### src/rtl/issue_scoreboard.sv
// Issue stage: one-entry holding register in front of execute, gated by a
// register-write scoreboard that blocks RAW/WAW hazards until writeback.
package UOP;
  typedef enum logic [3:0] {
    OP_NOP  = 4'd0,
    OP_ADD  = 4'd1,
    OP_SUB  = 4'd2,
    OP_AND  = 4'd3,
    OP_OR   = 4'd4,
    OP_XOR  = 4'd5,
    OP_ADDI = 4'd6,
    OP_LD   = 4'd7,
    OP_ST   = 4'd8,
    OP_BR   = 4'd9
  } op_t;

  typedef enum logic [1:0] {
    EX_NONE    = 2'd0,
    EX_DECODE  = 2'd1,
    EX_ILLEGAL = 2'd2
  } ex_t;

  typedef struct packed {
    op_t         op;
    ex_t         ex;
    logic [4:0]  rd;
    logic [4:0]  rs1;
    logic [4:0]  rs2;
    logic        immValid;
    logic [31:0] imm;
  } dec_t;
endpackage

module issue_scoreboard #(
  parameter int NUM_REGS = 32,
  localparam int RW = $clog2(NUM_REGS)
) (
  input  logic                clk,
  input  logic                rst,
  input  logic                flush,
  input  logic                inValid,
  output logic                inReady,
  input  UOP::dec_t           inDec,
  output logic                outValid,
  input  logic                outReady,
  output UOP::dec_t           outDec,
  input  logic                wbValid,
  input  logic [RW-1:0]       wbRd,
  output logic [NUM_REGS-1:0] busy
);
  logic      holdValid;
  UOP::dec_t hold;
  logic      tracked, raw1, raw2, waw, hazard, fire, accept;

  assign tracked = (hold.rd != '0) && (hold.op != UOP::OP_NOP) && (hold.ex == UOP::EX_NONE);
  assign raw1    = (hold.rs1 != '0) && busy[hold.rs1];
  assign raw2    = !hold.immValid && (hold.rs2 != '0) && busy[hold.rs2];
  assign waw     = tracked && busy[hold.rd];

  // Faulting ops wait for every older write to drain so the trap sees precise state.
  assign hazard   = (hold.ex != UOP::EX_NONE) ? (|busy) : (raw1 || raw2 || waw);
  assign outValid = holdValid && !flush && !hazard;
  assign fire     = outValid && outReady;
  assign inReady  = !holdValid || fire;
  assign accept   = inValid && inReady && !flush;
  assign outDec   = hold;

  always_ff @(posedge clk) begin
    if (rst) begin
      holdValid <= 1'b0;
      hold      <= '0;
    end else if (flush) begin
      holdValid <= 1'b0;
    end else if (accept) begin
      holdValid <= 1'b1;
      hold      <= inDec;
    end else if (fire) begin
      holdValid <= 1'b0;
    end
  end

  for (genvar n = 0; n < NUM_REGS; n++) begin : g_reg
    if (n == 0) begin : g_zero
      assign busy[n] = 1'b0;
    end else begin : g_bit
      logic b, set_n, clr_n;
      assign set_n = fire && tracked && (int'(hold.rd) == n);
      assign clr_n = wbValid && (int'(wbRd) == n);
      // Set beats clear: the issuing op is newer than the one writing back.
      always_ff @(posedge clk) begin
        if (rst)        b <= 1'b0;
        else if (set_n) b <= 1'b1;
        else if (clr_n) b <= 1'b0;
      end
      assign busy[n] = b;
    end
  end
endmodule

### config.mk
export PLATFORM = asap7
export DESIGN_NAME = issue_scoreboard
export DESIGN_NICKNAME = d
export VERILOG_FILES = /design/src/rtl/issue_scoreboard.sv
export SDC_FILE = /design/constraint.sdc
export NUM_CORES = 1
export LEC_CHECK = 0
export BUFFER_PORTS_ARGS = -buffer_cell BUFx2_ASAP7_75t_R
export CORE_UTILIZATION = 40
export CORNER = WC
export CTS_CLUSTER_SIZE = 28
export DETAILED_ROUTE_END_ITERATION = 10
export GPL_ROUTABILITY_DRIVEN = 0
export SYNTH_ARGS = -nofsm -noshare
export SYNTH_HDL_FRONTEND = slang
export SYNTH_SLANG_ARGS = --single-unit
### constraint.sdc
# times in ps, capacitances in fF
create_clock -name clk -period 1156 [get_ports clk]
set_input_delay 115.6 -clock clk [delete_from_list [all_inputs] [get_ports clk]]
set_output_delay 115.6 -clock clk [all_outputs]
set_load 0.5 [all_outputs]
==> metrics.txt, run 1 <==
status finished clean; Post-CTS Setup Bufs 0; Worst R2R End outDec[47]; Comb power frac 20.7%; ratio of cells with drive above 1 in the final layout between 40% and 50%; Root Buffer BUFx4; pin count of the biggest net entering global routing 55; vias in the first global route 6,192; max cap viols 0; #FFs+latches synth 86; CORE AREA just over 200 sq um; Final Hold Viols 0; Port Buffers ~150; HPWL Detailed 1670 um; min-delay src flush; sequential share of power 49.6%; Achievable Freq 1170 MHz; number of routed nets with antenna violations 0; number of distinct library cells after synthesis 35; Nets approximately 840; Initial Utilization between 40% and 50%; syn_nets 756; Worst Hold Depth 3; r2r startpoint outDec[43]; WP data required 1233 ps; WHS Endpoint holdValid; vias roughly 6,700; post-synthesis sequential area ratio between 20% and 30%; setup violators final 0; Num CTS Buffers 9; cell area after synthesis 84.7 sq um; Mapped Avg Cell Area 0.123 sq um; register-to-register setup slack about 300 ps; clock share of power 29.7%; first-pass GRT wire length ~3300 um; RSZ-0062 raised after global routing false; wire per inst 2.55 um; setup TNS 0 ps; area leader, netlist DFFHQNx1; antenna cell count 0; Psw 0.0448 mW; drt first pass iters 4; H-tree depth 3; Worst Path Max Fanout 34; Post-CTS Hold Buffers 0; CP Class reg2reg; area delta synth->final 9.09%; Max-slew headroom ~15%; Clk Latency, worst-skew pair 97 ps; slew at the pin closest to its max-slew limit around 270 ps; synth warn 1; PD cells between 1500 and 2000 nW/um^2; drt drc 0; grt ovf 0; fillcell total around 1,100; Worst R2R Path Depth 9; final worst path period need around 850 ps; Syn Inst Count just under 700; Yosys top cell area share roughly 30%; clk buf depth 2; clk slew on worst S/H paths 38 ps; total power between 0.15 and 0.2 mW; CTS-repair resized insts 0; drt first-iter violations 220; io pins ~150; Final Max Tran Viols 0; post-route clock period utilization about 74%; Critical Path Source Type flip-flop; LEAKAGE ~1200 nW; VDD IR max 0.636 mV; CP arrival between 900 and 1000 ps; FP Rows 53; CTS tree done; top post-synthesis cells by area DFFHQNx1 (30%), OA211x2 (12%), AOI211x1 (11%); average vias per placed instance about 7.6; switching share of power between 20% and 30%; die area around 270 sq um; clock skew 8.64 ps; Worst Setup End Kind flip-flop; CTS Sinks 86; die width ~17 um; Chip Height 16.6 um; wirelength, routed roughly 2300 um; Internal roughly 0.11 mW; hold crit path type in2reg; GRT Total Usage about a tenth
[power groups by stage]
stage | registers, mW | logic, mW | clock network [mW]
global placement | 0.0802 | 0.0321 | 0
global route | 0.0777 | 0.0341 | 0.0494
finish | 0.0774 | 0.0324 | 0.0464
detailed placement | 0.0803 | 0.0324 | 0
floorplan | 0.0781 | 0.0289 | 0
CTS | 0.0774 | 0.0325 | 0.0471
[sequential cells by signal, summed over array words and instances (netlist names)]
| register | flops |
|---|---|
| holdValid | 1 |
| g.g_bit.b | 31 |
| outDec | 54 |
[worst max-delay path, cell delays in order (launching register included)]
cell	delay (ps)
DFFHQNx1	159
INVx1	91
OA211x2	88
AO21x1	37
AOI221x1	30
AO211x2	59
AND3x1	124
BUFx2	135
OA211x2	71
AO21x1	25
[final cells by class]
| type | instances | area, sq um | area share (%) |
|---|---|---|---|
| Multi-Input combinational cell | 371 | 44.3 | 47.9 |
| Timing Repair Buffer | 156 | 11.4 | 12.3 |
| Clock buffer | 13 | 1.66 | 1.80 |
| Tap cell | 106 | 3.09 | 3.34 |
| Tie cell | 1 | 0.0437 | 0.0473 |
| Clock inverter | 3 | 0.277 | 0.300 |
| Sequential cell | 86 | 25.1 | 27.2 |
| Inverter | 147 | 6.53 | 7.07 |
[synth_stat cells (all sizes together)]
cell    number
AND2        25
AOI221       3
AO32         2
AO221        2
OA21         3
AOI21       30
AO21        21
OA221        3
NAND2       44
OA33         4
TIELO        1
AO22        30
OAI21        7
BUF         86
AND3        22
OA211       86
INV        147
AOI211      54
AND5         5
NOR2        11
AO211        1
DFFHQN      86
NAND3        1
AND4        12
AO31         1
OR2          3
AOI22        1
[how the worst max path moves through the flow]
stage | from | end | slack [ps] | depth (start not counted)
3_3_place_gp | outDec[43] | outDec[47] | 344 | 9
6_report | outDec[43] | outDec[47] | 304 | 9
3_5_place_dp | outDec[43] | outDec[40] | 325 | 9
5_1_grt | outDec[43] | outDec[47] | 278 | 9
4_1_cts | outDec[43] | outDec[47] | 322 | 9
2_1_floorplan | outDec[38] | g_reg[10].g_bit.b | 602 | 10
[placed cells by master (no fill, tap or decap), drive strengths merged]
cell type  count
AO31           1
OA21           3
NAND2         44
DFFHQN        86
OAI21          7
AO22          30
AOI211        54
OA211         86
AOI22          1
OA221          3
TIELO          1
AND3          22
BUF          169
AOI21         30
AO32           2
AO211          1
AND5           5
AOI221         3
NAND3          1
OR2            3
INV          150
AND4          12
AND2          25
NOR2          11
AO221          2
AO21          21
OA33           4
[stage by stage]
step / hold slack, ps / cell area (sq um) / cells / setup WS (ps) / util [%]
finish: 60.1 / 92.4 / 883 / 304 / 44.5
global route: 53.0 / 92.4 / 883 / 278 / 44.5
CTS: 55.8 / 92.4 / 883 / 322 / 44.5
detailed placement: 84.7 / 90.5 / 867 / 325 / 43.5
global placement: 85.2 / 90.5 / 867 / 344 / 43.5
floorplan: 82.5 / 84.7 / 691 / 602 / -
[routing by layer]
metal / share of wire [%] / vias to the layer above / GRT usage, % / wire length, um
M7: 0 / - / 0 / 0
M3: 49 / 483 / 19.5 / 1110
M6: 0 / 0 / 0 / 0
M4: 9.3 / 144 / 3.14 / 210
M5: 4.9 / 0 / 3.39 / 111
M1: - / 2518 / - / -
M2: 36 / 3536 / 20.8 / 820
[cells by family (layout without fill, tap and decap cells)]
| logic type | count (synthesis) | in the layout | share of synthesized area (%) |
|---|---|---|---|
| AO/OA/AOI/OAI | 248 | 248 | 39.0 |
| AND/OR/NAND/NOR | 123 | 123 | 13.2 |
| flip-flops | 86 | 86 | 29.6 |
| buffers and inverters | 233 | 319 | 18.1 |
| other | 1 | 1 | 0.0516 |
Note: power is estimated with default switching activity, not from simulation.
==> inputs of run 2 (changes only) <==
==> constraint.sdc (replaced) <==
# times in ps, capacitances in fF
create_clock -name clk -period 860 [get_ports clk]
set_input_delay 86 -clock clk [delete_from_list [all_inputs] [get_ports clk]]
set_output_delay 86 -clock clk [all_outputs]
set_load 0.5 [all_outputs]
==> run 2 against run 1 <==
Against the previous run: via count up 1.8%; non-clock buffer count up 3; core utilization up 0.27 points; register-to-register slack worse by 180 ps; count of clock-buffer cells in the layout unchanged; largest cell class unchanged; wire length down 0.18%; global-route usage up 0.11 points.
==> metrics.txt, run 2 (same netlist as run 1, synthesis figures left out) <==
status finished clean; Worst Setup End Kind primary output; drt first-iter violations ~260; GRT Total Usage roughly a tenth; setup TNS 0 ps; final worst path period need 738 ps; clock skew around 8.7 ps; Critical Path, Cell by Cell NOR2x1, AND2x2, AO21x1, AOI221x1, AO211x2, AO31x2, AND3x1, BUFx2; CP arrival between 600 and 700 ps; Critical Path Source Type flip-flop; die width ~17 um; pin count of the biggest net entering global routing 55; Final Max Tran Viols 0; Placement Setup Slack about 150 ps; number of routed nets with antenna violations 0; wire length on M4 roughly 200 um; Final WS setup 122 ps; register area 25.1 sq um; leading cell type in the layout, fill and taps excluded BUFx2; vias in the first global route 6,333; Initial Utilization around two fifths; M3 wire length approximately 1100 um; Chip Height around 17 um; Final Hold Viols 0; average vias per placed instance approximately 7.7; HPWL Detailed roughly 1700 um; drt drc 0; most frequent cells in the layout BUFx2 (156), INVx1 (140), OA211x2 (86); CTS tree done; Port Buffers ~150; die area ~270 sq um; io pins 153; first-pass GRT wire length between 3000 and 4000 um; max reg flops between 50 and 60; Worst Path Max Fanout 38; Design Area, Final ~93 sq um; clk slew on worst S/H paths between 40 and 50 ps; VDD IR max ~0.78 mV; FP Rows 53; area of the multi-input gates approximately 44 sq um; fillcell total approximately 1,100; Achievable Freq 1350 MHz; Num CTS Buffers 9; CORE AREA slightly above 200 sq um; LEAKAGE 1200 nW; slowest cell on the critical path DFFHQNx2; H-tree depth 3; post-route clock period utilization 85.8%; setup violators final 0; ratio of cells with drive above 1 in the final layout between 40% and 50%; wirelength, routed 2250 um; RSZ-0062 raised after global routing false; CTS-repair resized insts 0; WP data required approximately 770 ps; max cap viols 0; Post-CTS Hold Buffers 0; Max-slew headroom about an eighth; Post-CTS Setup Bufs 0; grt ovf 0; drt first pass iters 4; CP max stage delay 195 ps; Root Buffer BUFx4; vias 6,798; slew at the pin closest to its max-slew limit 277 ps; wire per inst roughly 2.5 um; hold crit path type in2reg; DP Area 90.7 sq um; area delta synth->final 9.74%; Clk Latency, worst-skew pair just under 100 ps; antenna cell count 0; Nets between 800 and 900; PD cells roughly 2300 nW/um^2; clk buf depth 2; length of routed wiring on M2 between 800 and 900 um; CTS Sinks 86; CP Class reg2out
run 2: layout make-up:
cell class	count	area share [%]
multi-input combinational	371	47.6
tie	1	0.0471
tap	106	3.32
clock inverter	3	0.376
timing repair buffer	159	12.5
sequential	86	27.0
inverter	147	7.03
clock buffer	13	2.02
run 2: critical path, delay by kind of cell (launching register included):
| family | cells | cell delay, ps |
|---|---|---|
| AO/OA/AOI/OAI | 4 | 162 |
| buffers and inverters | 1 | 29 |
| flip-flops | 1 | 195 |
| AND/OR/NAND/NOR | 3 | 162 |
run 2: metal layers:
metal  up-vias  part of all wire [%]  GRT usage [%]
M7           -                     0              0
M2        3597                    37           21.1
M4         133                   8.8           3.02
M3         544                    49           19.7
M6           0                     0              0
M5           0                   4.9           3.55
M1        2524                     -              -
run 2: metrics by stage:
stage / hold WS (ps) / cells / power (mW) / util (%)
floorplan: 82.5 / 691 / 0.143 / -
global placement: 85.2 / 870 / 0.151 / 43.6
detailed placement: 84.6 / 870 / 0.151 / 43.6
CTS: 26.6 / 886 / 0.218 / 44.7
global route: 25.1 / 886 / 0.224 / 44.7
finish: 30.5 / 886 / 0.217 / 44.7
run 2: worst paths after layout:
path	startpoint	endpoint	slack [ps]	depth (start not counted)
worst min-delay path	flush	holdValid	31	3
worst max-delay path	outDec[44]	outValid	122	8
worst max register to register	outDec[44]	outDec[35]	127	9
worst min register to register	outDec[30]	outDec[30]	85	1
run 2: power by group:
part	switching [mW]	total (mW)	internal (mW)
sequential	0.00578	0.104	0.0980
combinational	0.0218	0.0435	0.0208
clock	0.0343	0.0696	0.0353
total	0.0619	0.217	0.154
==> inputs of run 3 (changes only) <==
--- a/config.mk
+++ b/config.mk
@@ -11,6 +11,7 @@
 export CTS_CLUSTER_SIZE = 28
 export DETAILED_ROUTE_END_ITERATION = 10
 export GPL_ROUTABILITY_DRIVEN = 0
+export PLACE_DENSITY = 0.66
 export SYNTH_ARGS = -nofsm -noshare
 export SYNTH_HDL_FRONTEND = slang
 export SYNTH_SLANG_ARGS = --single-unit
==> constraint.sdc (replaced) <==
# times in ps, capacitances in fF
create_clock -name clk -period 630 [get_ports clk]
set_input_delay 63 -clock clk [delete_from_list [all_inputs] [get_ports clk]]
set_output_delay 63 -clock clk [all_outputs]
set_load 0.5 [all_outputs]
==> run 3 against run 2 <==
Against the previous run: global-route usage fell by 0.27 points; total power is 37% higher; first-iteration DRC count is 16% lower; register-to-register slack lost 98 ps; non-clock buffer count grew 18; core utilization increased by 1.1 points; clock power increased by 34%; sequential power grew 34%; setup slack lost 110 ps; clock skew is 0.85 ps lower; combinational power up 50%.
==> metrics.txt, run 3 (same netlist as run 1, synthesis figures left out) <==
status finished clean; Final Hold Viols 0; Initial Utilization slightly above 40%; setup violators final 0; Worst Setup End Kind primary output; Port Buffers ~150; Clk Latency, worst-skew pair ~100 ps; io pins around 150; slew at the pin closest to its max-slew limit 223 ps; pin count of the biggest net entering global routing between 50 and 60; Achievable Freq approximately 1600 MHz; die area approximately 270 sq um; r2r startpoint outDec[38]; ratio of cells with drive above 1 in the final layout 42.9%; wire per inst 2.45 um; crit path to outValid; placed insts between 800 and 900; total power approximately 0.3 mW; slowest cell on the critical path DFFHQNx1; HPWL Detailed roughly 1600 um; CP max stage delay 97 ps; wirelength, routed between 2000 and 2500 um; clk buf depth 2; die width about 17 um; CP arrival roughly 560 ps; WP data required 567 ps; Worst Path Max Fanout 12; leading cell type in the layout, fill and taps excluded BUFx2; FP Rows 53; drt first pass iters 4; first-pass GRT wire length 3280 um; antenna cell count 0; CP startpoint outDec[33]; CTS Sinks 86; register-to-register setup slack 29 ps; clk slew on worst S/H paths 41 ps; Max-slew headroom between 30% and 40%; GRT Total Usage a little under a tenth; CTS tree done; setup TNS 0 ps; hold crit path type in2reg; Nets 858; Worst R2R Path Depth 9; vias 6,773; clock skew between 7 and 8 ps; LEAKAGE 1250 nW; PD cells approximately 3100 nW/um^2; Final Max Tran Viols 0; Worst R2R End g_reg[19].g_bit.b; number of routed nets with antenna violations 0; RSZ-0062 raised after global routing true; fin cells 903; CP Class reg2out; max cap viols 0; drt first-iter violations between 200 and 250; Critical Path Source Type flip-flop; Critical Path, Cell by Cell BUFx10, AND2x2, AO21x1, OA221x2, AO221x1, AO21x2, AO31x2, AND3x1, BUFx2; vias in the first global route roughly 6,000; Layout Utilization between 40% and 50%; most frequent cells in the layout BUFx2 (164), INVx1 (139), OA211x2 (86); VDD IR max between 1 and 1.5 mV; Num CTS Buffers 9; grt ovf 0; post-route clock period utilization between 90% and 100%; drt drc 0; area delta synth->final 12.4%; H-tree depth 3; max reg flops between 50 and 60; Root Buffer BUFx4; CORE AREA a little over 200 sq um; final worst path period need between 600 and 700 ps; Chip Height about 17 um; average vias per placed instance ~7.5
run 3: cell types whose count changed in the layout (fill, tap and decap cells not counted), sizes merged:
cell  previous run  this run
BUF            172       189
run 3: routing by layer:
layer	global-route usage, %	wire length [um]	up-vias
M2	22.4	865	3619
M7	0	0	-
M5	3.32	99	0
M1	-	-	2559
M3	17.9	1040	478
M4	2.70	209	117
M6	0	0	0
run 3: where the power goes:
part	switching, mW	leakage, nW	total [mW]	internal (mW)
Sequential	0.00488	230	0.139	0.134
Clock	0.0453	39.8	0.0936	0.0483
Combinational	0.0332	980	0.0651	0.0309
Total	0.0834	1250	0.298	0.213
run 3: repair_timing:
item,CTS,global route
setup endpoints to repair,2,3
setup buffers,2,6
hold buffers,0,1
resized for setup,4,8
hold endpoints to repair,0,1
gates cloned,0,1
run 3: layout make-up:
type,count,area (sq um)
Tie cell,1,0.0437
Sequential cell,86,25.1
Inverter,147,6.55
Tap cell,106,3.09
Clock buffer,12,1.87
Timing Repair Buffer,177,13.9
Clock inverter,3,0.262
Fill cell,1134,113
Multi-Input combinational cell,371,44.4
run 3: worst min path at each step:
stage | slack, ps | startpoint | to | depth (start not counted)
2_1_floorplan | 82 | outDec[0] | outDec[0] | 1
3_3_place_gp | 85 | outDec[20] | outDec[20] | 1
3_5_place_dp | 85 | outDec[8] | outDec[8] | 1
4_1_cts | 4 | flush | holdValid | 3
5_1_grt | 12 | inValid | holdValid | 3
6_report | 18 | inValid | holdValid | 3
run 3: worst max-delay path, delay by kind of cell, from the launching register on:
| family | cells | cell delay, ps |
|---|---|---|
| AO/OA/AOI/OAI | 5 | 218 |
| flip-flops | 1 | 97 |
| AND/OR/NAND/NOR | 2 | 60 |
| buffers and inverters | 2 | 81 |
run 3: metrics by stage:
stage | setup slack (ps) | hold slack (ps) | area [sq um]
finish | 10.8 | 18.3 | 95.2
CTS | 1.05 | 4.30 | 94.2
detailed placement | 23.3 | 84.6 | 91.9
global route | -5.01 | 11.7 | 95.2
floorplan | 76.4 | 82.5 | 84.7
global placement | 27.0 | 85.2 | 91.9
